<file path="config.mk">
export PLATFORM = ihp-sg13g2
export DESIGN_NAME = vblank_access_arbiter
export DESIGN_NICKNAME = d
export VERILOG_FILES = /design/src/rtl/vga_pkg.sv /design/src/rtl/rr_pick.sv /design/src/rtl/vblank_access_arbiter.sv
export SDC_FILE = /design/constraint.sdc
export NUM_CORES = 1
export LEC_CHECK = 0
export ABC_AREA = 1
export BUFFER_PORTS_ARGS = -buffer_cell sg13g2_buf_2
export CAP_MARGIN = 40
export CORE_ASPECT_RATIO = 0.75
export CORE_MARGIN = 20
export CORE_UTILIZATION = 50
export DETAILED_ROUTE_END_ITERATION = 6
export PLACE_DENSITY = 0.75
export SYNTH_ARGS = -nofsm -noshare
export SYNTH_HDL_FRONTEND = slang
export SYNTH_SLANG_ARGS = --single-unit
</file>
<file path="constraint.sdc">
create_clock -name clk -period 1.42 [get_ports clk]
set_input_delay 0.071 -clock clk [delete_from_list [all_inputs] [get_ports clk]]
set_output_delay 0.071 -clock clk [all_outputs]
set_load 0.005 [all_outputs]
</file>
<file path="src/rtl/vga_pkg.sv">
// vga_pkg: VGA timing constants and the vblank arbiter state encoding.
// Shared by the sync generator and the vblank access arbiter.
package vga_pkg;

    localparam int HD      = 640;
    localparam int H_TOTAL = 800;
    localparam int VD      = 480;
    localparam int V_TOTAL = 525;

    typedef enum logic [1:0] {
        WAIT  = 2'd0,
        ARB   = 2'd1,
        GRANT = 2'd2
    } arb_state_t;

    // Access window: first blank line up to the guard band before wrap.
    function automatic logic in_vblank_window(
        input logic [9:0] y,
        input int         vd,
        input int         vtot,
        input int         guard
    );
        int yi;
        yi = int'(y);
        return (yi >= vd) && (yi < vtot - guard);
    endfunction

endpackage

</file>
<file path="src/rtl/rr_pick.sv">
// rr_pick: combinational round-robin picker.
// Returns the first set request at or after ptr, searching cyclically.
module rr_pick #(
    parameter int N  = 4,
    parameter int PW = (N > 1) ? $clog2(N) : 1
) (
    input  logic [N-1:0]  i_req,
    input  logic [PW-1:0] i_ptr,
    output logic [N-1:0]  o_pick,
    output logic          o_valid
);

    logic [N-1:0] w_rot;
    logic [N-1:0] w_lo;

    // Rotate requests so that position ptr lands on bit 0.
    always_comb begin
        w_rot = '0;
        for (int i = 0; i < N; i++) begin
            w_rot[i] = i_req[PW'((i + int'(i_ptr)) % N)];
        end
    end

    // Lowest set bit of the rotated vector is the winner.
    assign w_lo = w_rot & (~w_rot + N'(1));

    // Rotate the one-hot winner back to requester numbering.
    always_comb begin
        o_pick = '0;
        for (int i = 0; i < N; i++) begin
            o_pick[PW'((i + int'(i_ptr)) % N)] = w_lo[i];
        end
    end

    assign o_valid = |i_req;

endmodule

</file>
<file path="src/rtl/vblank_access_arbiter.sv">
// vblank_access_arbiter: round-robin access grants that are only issued
// during vertical blanking, with hold timeout and frame counter.
module vblank_access_arbiter #(
    parameter int N_REQ       = 4,
    parameter int VD          = vga_pkg::VD,
    parameter int V_TOTAL     = vga_pkg::V_TOTAL,
    parameter int GUARD_LINES = 2,
    parameter int MAX_HOLD    = 4096
) (
    input  logic             clk,
    input  logic             reset,
    input  logic [9:0]       pixely,
    input  logic [N_REQ-1:0] req,
    input  logic [N_REQ-1:0] done,
    output logic [N_REQ-1:0] grant,
    output logic             window,
    output logic             busy,
    output logic             timeout,
    output logic             revoked,
    output logic [7:0]       frame_cnt
);
    import vga_pkg::*;

    localparam int PW = (N_REQ > 1) ? $clog2(N_REQ) : 1;
    localparam int HW = $clog2(MAX_HOLD);
    localparam logic [PW-1:0] LAST_IDX = PW'(N_REQ - 1);
    localparam logic [HW-1:0] HOLD_END = HW'(MAX_HOLD - 1);

    arb_state_t       r_state;
    logic [N_REQ-1:0] r_grant;
    logic [PW-1:0]    r_gidx;
    logic [PW-1:0]    r_ptr;
    logic [HW-1:0]    r_hold;
    logic             r_window;
    logic             r_timeout;
    logic             r_revoked;
    logic [7:0]       r_frame;

    logic             w_win_cond;
    logic [N_REQ-1:0] w_pick;
    logic             w_pick_vld;
    logic [PW-1:0]    w_pick_idx;
    logic [PW-1:0]    w_next_ptr;

    assign w_win_cond = in_vblank_window(pixely, VD, V_TOTAL, GUARD_LINES);

    rr_pick #(
        .N  (N_REQ),
        .PW (PW)
    ) u_pick (
        .i_req   (req),
        .i_ptr   (r_ptr),
        .o_pick  (w_pick),
        .o_valid (w_pick_vld)
    );

    // Encode the one-hot pick into the grantee index.
    always_comb begin
        w_pick_idx = '0;
        for (int i = 0; i < N_REQ; i++) begin
            if (w_pick[i]) w_pick_idx = PW'(i);
        end
    end

    assign w_next_ptr = (r_gidx == LAST_IDX) ? '0 : r_gidx + PW'(1);

    // Register the window and count frames on its rising edge.
    always_ff @(posedge clk or negedge reset) begin
        if (!reset) begin
            r_window <= 1'b0;
            r_frame  <= '0;
        end else begin
            r_window <= w_win_cond;
            if (w_win_cond && !r_window) r_frame <= r_frame + 8'd1;
        end
    end

    // Arbitration FSM with hold counter, pointer and release pulses.
    always_ff @(posedge clk or negedge reset) begin
        if (!reset) begin
            r_state   <= WAIT;
            r_grant   <= '0;
            r_gidx    <= '0;
            r_ptr     <= '0;
            r_hold    <= '0;
            r_timeout <= 1'b0;
            r_revoked <= 1'b0;
        end else begin
            r_timeout <= 1'b0;
            r_revoked <= 1'b0;
            unique case (r_state)
                WAIT: begin
                    if (r_window) r_state <= ARB;
                end
                ARB: begin
                    if (!r_window) begin
                        r_state <= WAIT;
                    end else if (w_pick_vld) begin
                        r_grant <= w_pick;
                        r_gidx  <= w_pick_idx;
                        r_hold  <= '0;
                        r_state <= GRANT;
                    end
                end
                GRANT: begin
                    if (!r_window) begin
                        r_grant   <= '0;
                        r_revoked <= 1'b1;
                        r_ptr     <= w_next_ptr;
                        r_state   <= WAIT;
                    end else if (done[r_gidx] || !req[r_gidx]) begin
                        r_grant <= '0;
                        r_ptr   <= w_next_ptr;
                        r_state <= ARB;
                    end else if (r_hold == HOLD_END) begin
                        r_grant   <= '0;
                        r_timeout <= 1'b1;
                        r_ptr     <= w_next_ptr;
                        r_state   <= ARB;
                    end else begin
                        r_hold <= r_hold + HW'(1);
                    end
                end
                default: begin
                    r_grant <= '0;
                    r_state <= WAIT;
                end
            endcase
        end
    end

    assign grant     = r_grant;
    assign window    = r_window;
    assign busy      = |r_grant;
    assign timeout   = r_timeout;
    assign revoked   = r_revoked;
    assign frame_cnt = r_frame;

endmodule

</file>
==> impl_metrics.json, run 1 <==
{
  "viasPerCell": 5.39,
  "p_total_uw": 2170,
  "ys_warn_count": 1,
  "clk_pin_slew_worst_paths_ps": 40,
  "tapCellCount": 0,
  "cts_max_level": 3,
  "ys_types": 23,
  "place.gp.congestion": 0.542,
  "final_nets": 321,
  "cts_tree": "done",
  "overflow": 0,
  "worstMarginPinSlew_ps": 220,
  "fmax_mhz": 756,
  "fin_area_um2": 3770,
  "ant_nets": 0,
  "numCtsBuffers": 9,
  "skew_ps": 5.54,
  "seq_area_um2": 1470,
  "fillers": 328,
  "wl_mm": 5.63,
  "dieArea_um2": 14500,
  "slew_headroom_pct": 91.2,
  "grt_max_degree": 9,
  "required_ps": 1520,
  "ir_worst_vdd_mv": 12.9,
  "route.detailed.drc": 0,
  "start_kind": "register",
  "drtIter0Drc": 45,
  "antenna-diode-count": 0,
  "dr.pass1.iters": 4,
  "cp_max_fo": 7,
  "avgSynthCellArea_um2": 13.2,
  "worst_ep_arrival_time_ps": 1420,
  "period_share_pct": 93.2,
  "end_kind": "register",
  "antenna_found_initial": 0,
  "hp-class": "primary input to register",
  "drv_fanout": 0,
  "grt_pass1_wl_mm": 9.12,
  "die_height_um": 109,
  "die_w_um": 132,
  "place_area_um2": 3570,
  "root_buffer": "buf_4",
  "io_buffers": 31,
  "cts_buffer_depth": 2,
  "via_count": 1623,
  "final_core_util_pct": 63.7,
  "setup_viol_count_final": 0,
  "wl_per_cell_um": 18.7,
  "syn_area_um2": 3200,
  "placementRows": 17,
  "syn_inst": 242,
  "power.density_nw_per_um2": 576,
  "status": "finished, final reports clean",
  "yosysSeqAreaShare_pct": 45.9,
  "initial_core_util_pct": 54.0,
  "crit_type": "register to register",
  "clock-sinks": 30,
  "multi_input_area_um2": 1510,
  "slew_violations": 0,
  "fin_crit_ps": 1320,
  "place_hpwl_mm": 4.50,
  "ys_ff_latch": 30,
  "maxCapViolCount": 0,
  "finalHoldViolations": 0,
  "clk_latency_ps": 220,
  "fp.coreArea_um2": 5920,
  "io_pins": 36,
  "syn_to_final_growth_pct": 17.8,
  "track_usage_pct": 5.63,
  "p_leak_uw": 0.148,
  "grt_pass1_vias": 1694,
  "drive_above_1_share_pct": 17.9
}
==> per-stage QoR <==
stage	instances	TNS, ps	setup WS (ps)	hold WS (ps)
2_1_floorplan	243	0	69.5	168
3_3_place_gp	286	0	118	244
3_5_place_dp	286	0	78.5	240
4_1_cts	297	0	58.6	8.42
5_1_grt	301	-0.312	-0.312	41.8
6_report	301	0	96.8	58.1
==> final cells by class <==
type | instances | share of cell area [%]
Multi-Input combinational cell | 176 | 40.1
Sequential cell | 30 | 39.1
Timing Repair Buffer | 55 | 12.8
Tie cell | 2 | 0.385
Clock buffer | 9 | 3.46
Clock inverter | 2 | 0.289
Inverter | 27 | 3.90
==> synth_stat cells <==
cell type / n / area share, %
a22oi_1: 1 / 0.34
nand2_1: 68 / 15
tielo: 1 / 0.23
and2_1: 1 / 0.28
o21ai_1: 12 / 3.4
inv_1: 27 / 4.6
buf_1: 6 / 1.4
xnor2_1: 4 / 1.8
buf_2: 1 / 0.28
dfrbpq_1: 30 / 46
nor4_1: 2 / 0.68
a21oi_1: 6 / 1.7
nor2_1: 26 / 5.9
nor3_1: 11 / 3.1
buf_4: 1 / 0.45
nor3_2: 2 / 1.0
xor2_1: 3 / 1.4
nand3b_1: 3 / 1.2
or2_1: 1 / 0.28
nand2_2: 3 / 1.0
nand3_1: 24 / 6.8
nand4_1: 5 / 1.7
nor2b_1: 4 / 1.1
==> kinds of logic (layout without fill, tap and decap cells) <==
logic type	Yosys count	count (layout)	share of synthesized area, %
other	1	2	0.227
xor gates and xnor gates	7	7	3.17
and+or+nand+nor	150	150	38.5
AOI/OAI and AO/OA	19	19	5.44
buffers and inverters	35	93	6.69
DFF	30	30	45.9
==> placed cells by master, fill, tap and decap left out, types with 4 or more instances in the layout <==
cell and count:
nand2_1 68, buf_2 36, inv_1 29, dfrbpq_1 28, nor2_1 25, nand3_1 24
buf_1 17, o21ai_1 12, nor3_1 11, buf_4 10, a21oi_1 6, nand4_1 5
nor2b_1 4, xnor2_1 4
==> layer usage <==
| layer | part of all wire, % | wire length [µm] | track usage [%] |
|---|---|---|---|
| Metal4 | 1.1 | 60 | 0 |
| Metal5 | 0 | 0 | 0 |
| Metal2 | 49 | 2730 | 12.3 |
| Metal3 | 50 | 2840 | 10.4 |
==> final timing paths <==
check	cells after the start	start	endpoint	slack [ps]
worst max register to register	10	r_hold[2]	r_hold[1]	100
min in group asynchronous	1	reset	frame_cnt[7]	80
worst max-delay path	10	r_hold[2]	r_hold[1]	100
max in group asynchronous	3	reset	timeout	910
worst min register to register	2	grant[0]	grant[0]	300
worst min-delay path	3	pixely[5]	window	60
==> critical path, cell delays in order, from the launching register on <==
cell      delay (ps)
dfrbpq_1         200
inv_1             60
nor3_2           110
nand4_1          150
nor3_2           140
nand4_1          170
nand2_2          110
nand2_2           60
buf_2            120
nand2_1           40
nand2_1           50
==> power by group <==
| part | internal, µW | switching (µW) | total, µW |
|---|---|---|---|
| clock | 235 | 199 | 434 |
| combinational | 171 | 212 | 383 |
| sequential | 1290 | 66.4 | 1360 |
==> state kept, by name, summed over array words and instances, names as in the netlist <==
name,cells
grant,2
r_gidx,1
timeout,1
revoked,1
r_ptr,2
window,1
r_hold,12
frame_cnt,8
r_state,2
==> what timing repair did <==
action                                  4_1_cts  5_1_grt
endpoints found under the hold margin         0        1
gates resized for setup                       0        8
endpoints found under the setup margin        0       16
setup buffers                                 0        3
hold buffers                                  0        1
Power figures use the tool's default switching activity.
==> inputs of run 2 (changes only) <==
- BUFFER_PORTS_ARGS: -buffer_cell sg13g2_buf_2 -> unset
- DONT_BUFFER_PORTS: unset -> 1
- PLACE_DENSITY: 0.75 -> 0.68
==> impl_metrics.json, run 2 (synthesis gave the netlist of run 1 again) <==
{
  "track_usage_pct": 5.68,
  "dr.pass1.iters": 4,
  "skew_ps": 4.70,
  "cts_buffer_depth": 2,
  "finalHoldViolations": 0,
  "p_leak_uw": 0.164,
  "die_height_um": 109,
  "antenna-diode-count": 0,
  "hp-class": "primary input to register",
  "drv_fanout": 0,
  "ir_worst_vdd_mv": 6.01,
  "viasPerCell": 5.62,
  "grt_pass1_wl_mm": 9.07,
  "fin_crit_ps": 1270,
  "crit_type": "register to register",
  "grt_pass1_vias": 1519,
  "syn_to_final_growth_pct": 9.69,
  "end_kind": "register",
  "io_buffers": 0,
  "fmax_mhz": 785,
  "final_common_cell": "nand2_1",
  "clk_latency_ps": 220,
  "worstPathCellList": "nand2_2, nor3_2, nand4_1, nor3_2, nand4_1, nand2_2, buf_2, nand3_1, nand2_1",
  "place.gp.congestion": 0.549,
  "root_buffer": "buf_4",
  "slew_violations": 0,
  "placementRows": 17,
  "top_register": "r_hold",
  "cts_max_level": 3,
  "fin_area_um2": 3510,
  "path_buf_inv": 1,
  "grt_max_degree": 31,
  "largest_reg_flops": 12,
  "via_count": 1513,
  "final_nets": 289,
  "tapCellCount": 0,
  "worstMarginPinSlew_ps": 276,
  "start_kind": "register",
  "place_area_um2": 3250,
  "final_core_util_pct": 59.3,
  "power.density_nw_per_um2": 601,
  "final_cell_mix": "nand2_1, inv_1, dfrbpq_1",
  "cp_top_family": "simple AND/OR/NAND/NOR gates",
  "slew_headroom_pct": 89.0,
  "maxCapViolCount": 0,
  "io_pins": 36,
  "required_ps": 1520,
  "ant_nets": 0,
  "wl_per_cell_um": 21.0,
  "dieArea_um2": 14500,
  "worst_ep_arrival_time_ps": 1380,
  "cp_slowest_cell": "dfrbpq_1",
  "place_hpwl_mm": 4.11,
  "route.detailed.drc": 0,
  "fp.coreArea_um2": 5920,
  "antenna_found_initial": 0,
  "cp_max_fo": 7,
  "initial_core_util_pct": 54.0,
  "drtIter0Drc": 50,
  "critPathMaxStageDelay_ps": 200,
  "numCtsBuffers": 9,
  "clock-sinks": 30,
  "clk_pin_slew_worst_paths_ps": 40,
  "wl_mm": 5.64,
  "status": "finished, final reports clean",
  "drive_above_1_share_pct": 8.92,
  "overflow": 0,
  "period_share_pct": 89.7,
  "setup_viol_count_final": 0,
  "die_w_um": 132,
  "cts_tree": "done"
}
[run 2: cell count changes in the layout (fill, tap and decap cells not counted), sizes merged]
cell and delta:
dlygate4sd3 +2, buf -34
[run 2: stage by stage]
step / setup TNS [ps] / worst slack (ps) / instances / total power [µW] / hold slack [ps]
6_report: 0 / 146 / 269 / 2110 / 89.7
5_1_grt: -11.3 / -6.00 / 269 / 2220 / 98.6
4_1_cts: 0 / 66.4 / 263 / 2110 / 81.1
3_5_place_dp: 0 / 75.2 / 249 / 1650 / 186
3_3_place_gp: 0 / 120 / 249 / 1650 / 183
2_1_floorplan: 0 / 69.5 / 243 / 1580 / 168
[run 2: per-layer routing]
| metal | vias up | GRT usage (%) | wire [µm] |
|---|---|---|---|
| Metal1 | 850 | - | - |
| Metal2 | 647 | 14.0 | 2800 |
| Metal3 | 16 | 9.26 | 2760 |
| Metal4 | 0 | 0 | 74 |
| Metal5 | - | 0 | 0 |
[run 2: power by group]
part,total (µW),switching [µW],internal [µW]
sequential,1370,77.7,1290
clock,433,198,235
combinational,308,185,123
total,2110,460,1650
[run 2: final cells by class]
type / count / area, µm²
fill: 327 / 2410
multi-input combinational: 176 / 1510
sequential: 30 / 1470
timing repair buffer: 23 / 220
inverter: 27 / 149
clock buffer: 9 / 131
tie: 2 / 14.5
clock inverter: 2 / 10.9
[run 2: worst reg2reg max path: stages, from the launching register on]
cell	delay, ps
dfrbpq_1	200
nand2_2	80
nor3_2	90
nand4_1	150
nor3_2	110
nand4_1	160
nand2_2	100
buf_2	140
nand3_1	90
nand2_1	50
[run 2: what timing repair did]
item / in CTS / in global routing
endpoints found under the setup margin: 0 / 17
hold buffers: 3 / 0
resized for setup: 0 / 10
hold endpoints to repair: 31 / 0
setup buffers: 0 / 1
[run 2: path summary, 6_finish.rpt]
path	from	endpoint	slack (ps)	cells past startpoint
max in group asynchronous	reset	r_hold[1]	440	4
min in group asynchronous	reset	r_hold[9]	520	2
min reg2reg	window	revoked	310	1
max	r_hold[1]	r_hold[0]	150	9
min	req[3]	r_state[0]	90	4
max reg2reg	r_hold[1]	r_hold[0]	150	9
==> inputs of run 3 (changes only) <==
==> constraint.sdc (replaced) <==
create_clock -name clk -period 1.42 [get_ports clk]
set_input_delay 0.426 -clock clk [delete_from_list [all_inputs] [get_ports clk]]
set_output_delay 0.426 -clock clk [all_outputs]
set_load 0.005 [all_outputs]
==> impl_metrics.json, run 3 (synthesis gave the netlist of run 1 again) <==
{
  "dr.pass1.iters": 4,
  "fin_crit_ps": 1360,
  "tapCellCount": 0,
  "top_register": "r_hold",
  "antenna-diode-count": 0,
  "crit_type": "register to register",
  "worstMarginPinSlew_ps": 239,
  "finalWorstSetupSlack_ps": 63.3,
  "final_common_cell": "nand2_1",
  "worst_ep_arrival_time_ps": 1460,
  "clk_pin_slew_worst_paths_ps": 40,
  "track_usage_pct": 5.41,
  "ff2ff_path_depth": 10,
  "status": "finished, final reports clean",
  "grt_pass1_wl_mm": 8.72,
  "skew_ps": 3.69,
  "numCtsBuffers": 9,
  "rsz0062_at_grt": "yes",
  "place_hpwl_mm": 4.11,
  "slew_headroom_pct": 90.5,
  "ant_nets": 0,
  "clock-sinks": 30,
  "fillers": 342,
  "largest_reg_flops": 12,
  "drive_above_1_share_pct": 14.6,
  "cts_buffer_depth": 2,
  "multi_input_area_um2": 1560,
  "die_height_um": 109,
  "hp-class": "primary input to register",
  "viasPerCell": 5.70,
  "start_kind": "register",
  "slew_violations": 0,
  "wl_mm": 5.46,
  "setup_viol_count_final": 0,
  "r2r_slack_ps": 60,
  "cts_max_level": 3,
  "critPathLaunch": "r_hold[1]",
  "whs_ps": 303,
  "antenna_found_initial": 0,
  "drv_fanout": 0,
  "finalHoldViolations": 0,
  "period_share_pct": 95.5,
  "drtIter0Drc": 44,
  "cts_tree": "done",
  "final_nets": 288,
  "root_buffer": "buf_4",
  "via_count": 1527,
  "place_area_um2": 3280,
  "initial_core_util_pct": 54.0,
  "ir_worst_vdd_mv": 6.90,
  "fp.coreArea_um2": 5920,
  "cp_max_fo": 5,
  "cts_hold_buffers": 0,
  "r2r-start": "r_hold[1]",
  "io_pins": 36,
  "cp-endpoint": "r_hold[11]",
  "placementRows": 17,
  "grt_max_degree": 31,
  "fin_tns_setup_ps": 0,
  "grt_pass1_vias": 1507,
  "fin_area_um2": 3560,
  "place.gp.congestion": 0.545,
  "post-place-ws_ps": 64.9,
  "p_leak_uw": 0.158,
  "final_cell_mix": "nand2_1, inv_1, dfrbpq_1",
  "io_buffers": 0,
  "route.detailed.drc": 0,
  "die_w_um": 132,
  "required_ps": 1520,
  "clk_latency_ps": 220,
  "seq_area_um2": 1480,
  "syn_to_final_growth_pct": 11.1,
  "dieArea_um2": 14500,
  "wl_per_cell_um": 20.4,
  "final_core_util_pct": 60.0,
  "end_kind": "register",
  "overflow": 0,
  "power.density_nw_per_um2": 588,
  "maxCapViolCount": 0,
  "r2r_end": "r_hold[11]",
  "fmax_mhz": 737
}
run 3: critical path: stages (launching register included):
cell and delay (ps):
dfrbpq_2 190, nand2_2 70, nor3_2 100, nand4_1 170, nor3_2 130, nand4_1 180, nand2_2 110, nand2_2 90
buf_8 100, nand2_1 40, nand2_1 50
run 3: how the worst min path moves through the flow:
stage / startpoint / slack [ps] / cells past startpoint / endpoint
2_1_floorplan: window / 270 / 1 / revoked
5_1_grt: pixely[9] / 290 / 1 / window
4_1_cts: pixely[9] / 300 / 1 / window
3_5_place_dp: window / 300 / 1 / revoked
3_3_place_gp: frame_cnt[4] / 300 / 1 / frame_cnt[4]
6_report: pixely[9] / 300 / 1 / window
run 3: area by class of cell:
cell class,count,area share [%]
multi-input cells,176,44.0
clock buffers,9,3.67
tie cells,2,0.408
flip-flops and latches,30,41.5
repair buffers,22,6.02
inverters,27,4.13
clock inverters,2,0.306
run 3: layer usage:
| metal | routed length, µm | track usage [%] | part of all wire, % |
|---|---|---|---|
| Metal2 | 2740 | 12.5 | 50 |
| Metal3 | 2630 | 9.45 | 48 |
| Metal4 | 83 | 0 | 1.5 |
| Metal5 | 0 | 0 | 0 |
run 3: power by group:
group / switching, µW / internal (µW)
registers: 77.0 / 1290
clock network: 192 / 235
logic: 176 / 120
total: 444 / 1650
run 3: what timing repair did:
action	in CTS	in global routing
setup endpoints to repair	0	18
gates resized for setup	0	26
setup buffers	0	5
run 3: metrics by stage:
stage,cells,power (µW)
5_1_grt,268,2190
3_3_place_gp,252,1660
3_5_place_dp,252,1660
4_1_cts,263,2090
6_report,268,2090
2_1_floorplan,243,1590
